--- src/rtl/mem_bus_arb_pkg.sv ---
// Shared encodings and default widths for the line-refill bus arbiter.
// Latency: none (types and constants only).
// Backpressure: none (types and constants only).
package mem_bus_arb_pkg;

   // A 64-byte cache line in a 64-bit address space.
   localparam int ADDR_W      = 64;
   localparam int LINE_BYTES  = 64;
   localparam int LINE_OFF_W  = $clog2(LINE_BYTES);
   localparam int BLK_LEN_DEF = ADDR_W - LINE_OFF_W;
   localparam int LINE_DEF    = LINE_BYTES * 8;

   typedef enum logic [1:0] {
      S_IDLE = 2'd0,
      S_BUSY = 2'd1,
      S_RESP = 2'd2
   } state_e;

   typedef enum logic {
      OWN_I = 1'b0,
      OWN_D = 1'b1
   } owner_e;

endpackage

--- src/rtl/mem_bus_arb_rr_arb2.sv ---
// Two-input round-robin grant: on a tie, the requester that was not served last wins.
// Latency: purely combinational.
// Backpressure: none; the caller decides when the grant is consumed.
// Ports: req_i_i/req_d_i requests, last_i previous owner, gnt_vld_o any request, gnt_o owner.
module rr_arb2
   import mem_bus_arb_pkg::*;
(
   input  logic req_i_i,
   input  logic req_d_i,
   input  logic last_i,
   output logic gnt_vld_o,
   output logic gnt_o
);

   always_comb begin
      gnt_vld_o = req_i_i | req_d_i;
      gnt_o     = OWN_I;
      if (req_i_i && req_d_i) begin
         // Owner encodings are one bit, so "not last" is simply the inverse.
         gnt_o = ~last_i;
      end else if (req_d_i) begin
         gnt_o = OWN_D;
      end
   end

endmodule

--- src/rtl/mem_bus_arb.sv ---
// Shares one external line-refill bus between the imem and dmem refill ports.
// Latency: request to x_rd 1 cycle; x_dv to b_dv 1 cycle; 3 cycles minimum per line.
// Backpressure: requesters hold rd until their dv pulse; watchdog abandons a silent bus.
// Ports: b_*_i imem refill port, b_*_d dmem refill port, x_* external bus,
//        bus_err one-cycle pulse when the watchdog gives up on a read.
module mem_bus_arb
   import mem_bus_arb_pkg::*;
#(
   parameter int BLK_LEN = BLK_LEN_DEF,
   parameter int LINE    = LINE_DEF,
   parameter int TIMEOUT = 1024
) (
   input  logic               clk,
   input  logic               rst_n,
   input  logic [BLK_LEN-1:0] b_addr_i,
   input  logic               b_rd_i,
   output logic [LINE-1:0]    b_rdata_i,
   output logic               b_dv_i,
   input  logic [BLK_LEN-1:0] b_addr_d,
   input  logic               b_rd_d,
   output logic [LINE-1:0]    b_rdata_d,
   output logic               b_dv_d,
   output logic [BLK_LEN-1:0] x_addr,
   output logic               x_rd,
   input  logic [LINE-1:0]    x_rdata,
   input  logic               x_dv,
   output logic               bus_err
);

   localparam int WD_W = (TIMEOUT > 1) ? $clog2(TIMEOUT) : 1;
   localparam logic [WD_W-1:0] WD_LAST = (TIMEOUT > 0) ? WD_W'(TIMEOUT - 1) : '0;

   state_e             state_q, state_d;
   owner_e             owner_q, owner_d;
   owner_e             last_q,  last_d;
   logic [WD_W-1:0]    wd_q,    wd_d;
   logic [LINE-1:0]    line_q,  line_d;
   logic [BLK_LEN-1:0] addr_q,  addr_d;
   logic               x_rd_q,  x_rd_d;
   logic               dvi_q,   dvi_d;
   logic               dvd_q,   dvd_d;
   logic               err_q,   err_d;

   logic gnt_vld;
   logic gnt;

   rr_arb2 u_rr_arb2 (
      .req_i_i   (b_rd_i),
      .req_d_i   (b_rd_d),
      .last_i    (last_q),
      .gnt_vld_o (gnt_vld),
      .gnt_o     (gnt)
   );

   always_comb begin
      state_d = state_q;
      owner_d = owner_q;
      last_d  = last_q;
      wd_d    = wd_q;
      line_d  = line_q;
      addr_d  = addr_q;
      x_rd_d  = x_rd_q;
      dvi_d   = 1'b0;
      dvd_d   = 1'b0;
      err_d   = 1'b0;

      case (state_q)
         S_IDLE: begin
            if (gnt_vld) begin
               owner_d = owner_e'(gnt);
               addr_d  = (owner_e'(gnt) == OWN_D) ? b_addr_d : b_addr_i;
               x_rd_d  = 1'b1;
               wd_d    = '0;
               state_d = S_BUSY;
            end
         end
         S_BUSY: begin
            wd_d = wd_q + 1'b1;
            // x_dv is tested first so a reply on the expiry cycle still completes.
            if (x_dv) begin
               line_d  = x_rdata;
               x_rd_d  = 1'b0;
               state_d = S_RESP;
               // The dv register is loaded here so it is visible in S_RESP;
               // an owner that has already let go of rd gets nothing.
               if (owner_q == OWN_D) begin
                  dvd_d = b_rd_d;
               end else begin
                  dvi_d = b_rd_i;
               end
            end else if ((TIMEOUT != 0) && (wd_q == WD_LAST)) begin
               x_rd_d  = 1'b0;
               err_d   = 1'b1;
               last_d  = owner_q;
               state_d = S_IDLE;
            end
         end
         S_RESP: begin
            last_d  = owner_q;
            state_d = S_IDLE;
         end
         default: begin
            state_d = S_IDLE;
         end
      endcase
   end

   always_ff @(posedge clk or negedge rst_n) begin
      if (!rst_n) begin
         state_q <= S_IDLE;
         owner_q <= OWN_I;
         last_q  <= OWN_D;
         wd_q    <= '0;
         line_q  <= '0;
         addr_q  <= '0;
         x_rd_q  <= 1'b0;
         dvi_q   <= 1'b0;
         dvd_q   <= 1'b0;
         err_q   <= 1'b0;
      end else begin
         state_q <= state_d;
         owner_q <= owner_d;
         last_q  <= last_d;
         wd_q    <= wd_d;
         line_q  <= line_d;
         addr_q  <= addr_d;
         x_rd_q  <= x_rd_d;
         dvi_q   <= dvi_d;
         dvd_q   <= dvd_d;
         err_q   <= err_d;
      end
   end

   // One line buffer feeds both ports; only the dv pulses pick the receiver.
   assign b_rdata_i = line_q;
   assign b_rdata_d = line_q;
   assign b_dv_i    = dvi_q;
   assign b_dv_d    = dvd_q;
   assign x_addr    = addr_q;
   assign x_rd      = x_rd_q;
   assign bus_err   = err_q;

endmodule

--- config.mk ---
export PLATFORM = asap7
export DESIGN_NAME = mem_bus_arb
export DESIGN_NICKNAME = d
export VERILOG_FILES = /design/src/rtl/mem_bus_arb_pkg.sv /design/src/rtl/mem_bus_arb_rr_arb2.sv /design/src/rtl/mem_bus_arb.sv
export SDC_FILE = /design/constraint.sdc
export NUM_CORES = 1
export LEC_CHECK = 0
export BUFFER_PORTS_ARGS = -buffer_cell BUFx2_ASAP7_75t_R
export CAP_MARGIN = 10
export CORE_AREA = 1 1 57.1 57.3
export CORNER = TC
export DETAILED_ROUTE_END_ITERATION = 6
export DIE_AREA = 0 0 58.1 58.3
export GPL_TIMING_DRIVEN = 1
export SETUP_SLACK_MARGIN = 20.0
export SLEW_MARGIN = 20
export SYNTH_ARGS = -nofsm -noshare
export SYNTH_HDL_FRONTEND = slang
export SYNTH_SLANG_ARGS = --single-unit
--- constraint.sdc ---
# times in ps, capacitances in fF
create_clock -name clk -period 450 [get_ports clk]
set_input_delay 45 -clock clk [delete_from_list [all_inputs] [get_ports clk]]
set_output_delay 45 -clock clk [all_outputs]
set_load 2 [all_outputs]
==> results.txt, run 1 <==
----------------------------------------------------
[Run status]
  Status ... completed

[Floorplanning]
  Horizontal extent of the die ... 58.1 um
  Die footprint ... ~3400 um2
  Core Footprint ... 3150 um2
  Top-level I/O count ... 1719
  Number of placement rows ... 208
  Die height ... 58.3 um
  Effective utilization at floorplan ... 0.135

[Place]
  Final weighted congestion in routability-driven placement ... 0.723
  Total of buffers placed on input and output ports ... between 1500 and 2000
  Total half-perimeter wirelength after legalization and detailed placement ... 21.8 mm

[Drt]
  DRT antenna net count ... 0
  Via count ... about 45000
  Post-detailed-route via-to-cell ratio ... 6.39
  Number of DRC markers after the initial detailed-route iteration ... 928
  1st-pass router iterations ... 6
  Total Routed Length ... around 26 mm
  Average wire per standard cell ... 3.74 um
  Number of remaining DRC errors ... 0

[GRT]
  GR Util All Layers ... 0.0878
  Aggregate global routing overflow ... 0
  Vias in the first global route ... around 38000
  Global-route wire length before repair ... roughly 33 mm
  Maximum number of pins on one net before global-route repair ... between 80 and 90

[Cells and area]
  Relative area change from synthesis to final layout ... 60.0%
  Share of final-layout standard cells stronger than drive strength 1 ... 0.685
  N_diodes ... 0
  Layout Nets ... 7000

[Job]
  Number of maximum-capacitance constraint violations ... 0

[Yosys]
  Count leader, synth ... BUFx2_ASAP7_75t_R
  Fraction of the mapped netlist area in compound gates ... 0.183
  Fraction of the mapped netlist area in simple logic gates ... 0.113
  Top cells by area in the synthesized netlist ... DFFASRHQNx1_ASAP7_75t_R (52%), AND2x2_ASAP7_75t_R (11%), BUFx2_ASAP7_75t_R (10%)
  Synthesis Warnings ... 1
  Mean instance size in the synthesized netlist ... 0.137 um2
  Most common flop cell mapped by yosys ... DFFASRHQNx1_ASAP7_75t_R
  Top cells by instance count after synthesis ... BUFx2_ASAP7_75t_R (609), DFFASRHQNx1_ASAP7_75t_R (588), INVx1_ASAP7_75t_R (588)
  Adder and majority cell fraction of the synthesized area ... 0
  Area fraction of the dominant cell type after synthesis ... 0.523
  Async SR Flop Fraction ... 1.00
  Xor/xnor share of the synthesized area ... 0.000376
  Main combinational cell family by area after synthesis ... compound AO/OA/AOI/OAI gates
  Netlist Area Pre-Place ... 426 um2
  Synthesized netlist cell count ... 3101
  Leading area contributor after synthesis ... DFFASRHQNx1_ASAP7_75t_R
  Seq/Total Area, Yosys ... 0.523
  Number of distinct library cell variants in the gate-level netlist after synthesis ... 28
  Number of synthesized register bits ... 588

[Power and ir drop]
  Switching fraction of total power ... 0.420
  Combinational share of power ... 0.590
  Flop pwr share ... 0.263
  Areal power density over the cells ... 15600 nW/um2
  Internal power ... 6.16 mW
  Peak supply drop ... 4360 uV
  Overall power ... between 10 and 15 mW
  Switching power ... around 4.5 mW
  Clk network pwr share ... 0.147
  Leakage power figure ... ~540 nW

[Clock network]
  Number of buffers created by CTS ... 37
  Max H-tree Level ... 2
  Skew-Pair Late Insertion Delay ... between 100 and 150 ps
  Clock Sinks ... between 500 and 600
  Maximum root-to-sink buffer count ... 3
  Root Driver ... BUFx16f_ASAP7_75t_R
  TritonCTS clock tree ... built
  Clock slew seen by the registers of the worst setup and hold paths ... ~19 ps

[Timing]
  RSZ-0062 raised after global routing ... false
  Slew at the pin with the worst max-slew slack ... ~230 ps
  Min Clock Period, post-route ... 419 ps
  Setup TNS ... 0 ps
  Slew Limit Headroom ... 0.284
  Max-slew violation total from the final report ... 0
  Tcrit/Tclk final ... 0.932
  Final setup viols ... 0
  Highest clock rate ... 2390 MHz
  Final count of hold timing violations ... 0
  Clock Skew ... 11.6 ps

[Critical path]
  Top cell family by delay on the critical path ... buffers and inverters
  Critical path's most frequent cell ... BUFx2_ASAP7_75t_R
  Nature of the critical path endpoint ... flop
  CP bufs+invs ... 5
  Required time of the critical path ... ~530 ps
  Startpoint class of the critical path ... flop
  Critical Path Slowest Stage Cell ... DFFASRHQNx1_ASAP7_75t_R
  Largest incremental delay on the critical path ... 81 ps
  Data arrival time of the critical path ... 499 ps
  Worst path cell trace ... INVx3 > OR3x1 > INVx11 > BUFx6f > AND2x2 > BUFx2 > AO21x1 > BUFx2
  Critical-path maximum fanout ... 71
  Worst Path Class, Setup ... flop to flop

[Min path]
  Worst hold path type ... input pin to flop

----------------------------------------------------
## cells by family (layout without fill, tap and decap cells)
kind of cell,Yosys count,in the layout
XOR/XNOR,1,1
buffers and inverters,1255,3960
other,1,588
flip-flops,588,588
AND/OR/NAND/NOR,546,546
AO/OA/AOI/OAI,710,710
## what timing repair did
action | in CTS | in global routing
hold endpoints to repair | 685 | 240
hold buffers | 1100 | 432
setup buffers | 0 | 0
## cells in the final DEF (no fill, tap or decap), drive strengths merged, types with 2 or more instances in the layout
cell / instances
INV: 602
OR2: 3
AO21: 519
NOR2: 6
DFFASRHQN: 588
OR4: 5
AND2: 513
NAND2: 6
OR5: 2
OAI21: 4
TIEHI: 588
AO211: 58
BUF: 3358
AND3: 3
OA211: 65
OA21: 62
OR3: 7
## registers in the layout, indices dropped and copies added (netlist names)
register,flops
state_q,2
b_dv_d,1
wd_q,10
b_dv_i,1
last_q,1
owner_q,1
bus_err,1
x_addr,58
b_rdata_d,512
x_rd,1
## metal layers
layer | GRT usage | wire, um | share of wire
M2 | 0.153 | 7270 | 0.28
M3 | 0.146 | 10500 | 0.40
M4 | 0.0839 | 5640 | 0.21
M5 | 0.0554 | 2650 | 0.10
M6 | 0.00682 | 232 | 0.0088
M7 | 0 | 7 | 0.00027
## worst paths after layout
kind | slack [ps] | from | cells past startpoint | to
max in group asynchronous | 298 | rst_n | 5 | b_rdata_d[328]
min reg2reg | 61 | owner_q | 1 | last_q
max reg2reg | 31 | state_q[1] | 8 | b_rdata_d[36]
max | 31 | state_q[1] | 8 | b_rdata_d[36]
min in group asynchronous | 39 | rst_n | 5 | b_rdata_d[507]
min | 7 | x_rdata[345] | 4 | b_rdata_d[345]
## cell type report
class	instances	area, um2
sequential	588	223
tie	588	25.7
clock buffer	53	19.0
timing repair buffer	3305	243
tap	626	18.3
fill	12500	2470
multi-input combinational	1257	126
inverter	590	26.0
clock inverter	12	1.14
## worst register-to-register path, delay by kind of cell (launching register included)
kind	cells	stage delay, ps
AOI/OAI and AO/OA	1	14
DFF	1	81
and+or+nand+nor	2	177
buffers and inverters	5	128
## metrics by stage
stage	util	setup WS, ps	hold slack, ps	cells	instance area (um2)
2_1_floorplan	-	175	18.3	3688	452
3_3_place_gp	0.175	93.8	59.8	5422	550
3_5_place_dp	0.175	89.6	59.6	5422	550
4_1_cts	0.207	57.3	-43.5	6587	651
5_1_grt	0.217	21.9	0.0340	7019	682
6_report	0.217	30.8	7.38	7019	682
## power by group through the flow
stage               clock network (mW)  logic (mW)  registers (mW)
finish                            1.56        6.27            2.79
global route                      1.62        6.51            2.82
CTS                               1.57        6.21            2.79
detailed placement                   0        5.77            2.82
global placement                     0        5.76            2.81
floorplan                            0        3.64            2.80
Note: power is estimated with default switching activity, not from simulation.
==> inputs of run 2 (changes only) <==
--- a/config.mk
+++ b/config.mk
@@ -12,8 +12,9 @@
 export DETAILED_ROUTE_END_ITERATION = 6
 export DIE_AREA = 0 0 58.1 58.3
 export GPL_TIMING_DRIVEN = 1
+export MAX_ROUTING_LAYER = M5
 export SETUP_SLACK_MARGIN = 20.0
-export SLEW_MARGIN = 20
+export SLEW_MARGIN = 15
 export SYNTH_ARGS = -nofsm -noshare
 export SYNTH_HDL_FRONTEND = slang
 export SYNTH_SLANG_ARGS = --single-unit
==> run 2 against run 1 <==
  * Clock power about the same
  * Combinational power increased by 3%
  * Fmax increased by 1.1%
  * Sequential power about the same
  * Critical path depth decreased by 2
  * Count of clock-buffer cells in the layout decreased by 4
  * Routed wire length increased by 0.35%
  * Sequential share of layout area decreased by 0.34 points
  * Flip-flop and latch count unchanged
  * First-iteration DRC count increased by 0.54%
  * Via count increased by 0.25%
  * Largest cell class unchanged
  * Largest power group unchanged
==> results.txt, run 2 (same netlist as run 1, synthesis figures left out) <==
----------------------------------------------------
[Run status]
  Status ... completed

[Timing]
  Final hold slack ... 9.40 ps (+2.02 ps)
  Tcrit/Tclk final ... 0.922 (-0.00981)
  Max-slew violation total from the final report ... 0 (unchanged)
  Clock Skew ... 12.1 ps (+0.476 ps)
  Slew at the pin with the worst max-slew slack ... 300 ps (+70.4 ps)
  Final count of hold timing violations ... 0 (unchanged)
  RSZ-0062 raised after global routing ... false
  Setup TNS ... 0 ps (unchanged)
  Min Clock Period, post-route ... 415 ps (-4.42 ps)
  Slew Limit Headroom ... 0.0638 (-0.220)
  Final setup viols ... 0 (unchanged)
  Highest clock rate ... 2410 MHz (+1.1%)

[Min path]
  Hold path cells ... 4 (unchanged)
  Worst hold path type ... input pin to flop

[Cells and area]
  Layout Nets ... 7078 (+1.1%)
  Number of flip-flops under the largest register name ... 512 (unchanged)
  N_diodes ... 0 (unchanged)
  Relative area change from synthesis to final layout ... 61.7%
  Most frequent standard cell in the layout excluding fill and tap cells ... BUFx2_ASAP7_75t_R
  Share of final-layout standard cells stronger than drive strength 1 ... 0.689 (+0.00390)
  Most frequent cells in the layout ... BUFx2_ASAP7_75t_R (3322), INVx1_ASAP7_75t_R (588), DFFASRHQNx1_ASAP7_75t_R (588), TIEHIx1_ASAP7_75t_R (588), AND2x2_ASAP7_75t_R (513)

[Place]
  Final weighted congestion in routability-driven placement ... 0.811 (+12%)
  Total of buffers placed on input and output ports ... 1718 (unchanged)
  Total half-perimeter wirelength after legalization and detailed placement ... 21.9 mm (+0.34%)

[GRT]
  Global-route wire length before repair ... 33.0 mm (+0.75%)
  Aggregate global routing overflow ... 0 (unchanged)
  Vias in the first global route ... 38000 (+0.95%)
  Maximum number of pins on one net before global-route repair ... 96 (+16%)
  GR Util All Layers ... 0.115 (+0.0268)

[Drt]
  1st-pass router iterations ... 4 (-2)
  Number of DRC markers after the initial detailed-route iteration ... 933 (+0.54%)
  Post-detailed-route via-to-cell ratio ... 6.34 (-0.84%)
  DRT antenna net count ... 0 (unchanged)
  Average wire per standard cell ... 3.71 um (-0.74%)
  Total Routed Length ... 26.4 mm (+0.35%)
  Via count ... 45000 (+0.25%)
  Number of remaining DRC errors ... 0 (unchanged)

[Floorplanning]
  Effective utilization at floorplan ... 0.135 (unchanged)
  Number of placement rows ... 208 (unchanged)
  Die height ... 58.3 um (unchanged)
  Die footprint ... 3390 um2 (unchanged)
  Horizontal extent of the die ... 58.1 um (unchanged)
  Core Footprint ... 3150 um2 (unchanged)
  Top-level I/O count ... 1719 (unchanged)

[Critical path]
  Critical Path Slowest Stage Cell ... DFFASRHQNx1_ASAP7_75t_R
  Nature of the critical path endpoint ... flop
  Critical-path maximum fanout ... 95 (+34%)
  Top cell family by delay on the critical path ... buffers and inverters
  Worst Path Class, Setup ... flop to flop
  Stages on worst setup path ... 6 (-2)
  Worst path cell trace ... INVx3 > OR3x2 > BUFx6f > BUFx10 > AO21x2 > BUFx2
  Worst Reg-to-Reg Cells ... 6 (-2)
  Required time of the critical path ... 546 ps (+16 ps)
  Largest incremental delay on the critical path ... 79 ps (-2 ps)
  CP bufs+invs ... 4 (-1)
  Startpoint class of the critical path ... flop
  Data arrival time of the critical path ... 511 ps (+12 ps)

[Clock network]
  Skew-Pair Late Insertion Delay ... 99 ps (-2 ps)
  Clock slew seen by the registers of the worst setup and hold paths ... 16 ps (-3 ps)
  Clock Sinks ... 588 (unchanged)
  Max H-tree Level ... 2 (unchanged)
  TritonCTS clock tree ... built
  Maximum root-to-sink buffer count ... 3 (unchanged)
  Number of buffers created by CTS ... 37 (unchanged)
  Root Driver ... BUFx16f_ASAP7_75t_R

[Power and ir drop]
  Peak supply drop ... 4430 uV (+1.6%)
  Leakage power figure ... 542 nW (+1.3%)
  Areal power density over the cells ... 15600 nW/um2 (+0.40%)

[Job]
  Number of maximum-capacitance constraint violations ... 0 (unchanged)

----------------------------------------------------
-- run 2: stage by stage --
stage          worst slack (ps)   util  instances  total power, mW  area (um2)
2_1_floorplan               175      -       3688             6.44         452
3_3_place_gp               78.2  0.175       5426             8.58         551
3_5_place_dp               74.5  0.175       5426             8.61         551
4_1_cts                    48.7  0.207       6590             10.7         652
5_1_grt                    23.5  0.219       7096             11.1         689
6_report                   35.2  0.219       7096             10.8         689
-- run 2: final cells by class --
cell class | instances | area (um2)
clock buffers | 49 | 18.6
inverters | 590 | 26.0
clock inverters | 15 | 2.22
multi-input cells | 1257 | 126
repair buffers | 3383 | 250
fillers | 12500 | 2460
well taps | 626 | 18.3
flip-flops and latches | 588 | 223
tie cells | 588 | 25.7
-- run 2: worst paths after layout --
path / start / slack, ps / endpoint
worst min register to register: owner_q / 54 / last_q
max in group asynchronous: rst_n / 273 / last_q
worst max register to register: state_q[1] / 35 / b_rdata_d[187]
worst max-delay path: state_q[1] / 35 / b_rdata_d[187]
min in group asynchronous: rst_n / 45 / b_rdata_d[33]
worst min-delay path: x_rdata[346] / 9 / b_rdata_d[346]
-- run 2: layer usage --
metal  routed length [um]  vias up  global-route usage
M1                      -    15000                   -
M2                   7650    23800               0.159
M3                  11000     4911               0.157
M4                   5430     1256              0.0800
M5                   2250        0              0.0429
M6                      0        0                   -
M7                      0        -                   -
-- run 2: worst min-delay path, delay by kind of cell --
kind / cells / cell delay, ps
simple gates: 1 / 19
compound gates: 1 / 19
buf+inv: 2 / 36
-- run 2: power breakdown --
part	internal (mW)	switching, mW
sequential	2.57	0.218
clock	0.949	0.617
combinational	2.74	3.68
-- run 2: repair_timing --
action                                 4_1_cts  5_1_grt
endpoints found under the hold margin      640      270
hold buffers                              1100      503
resized for setup                            0        2
setup buffers                                0        2
setup endpoints to repair                    0       86
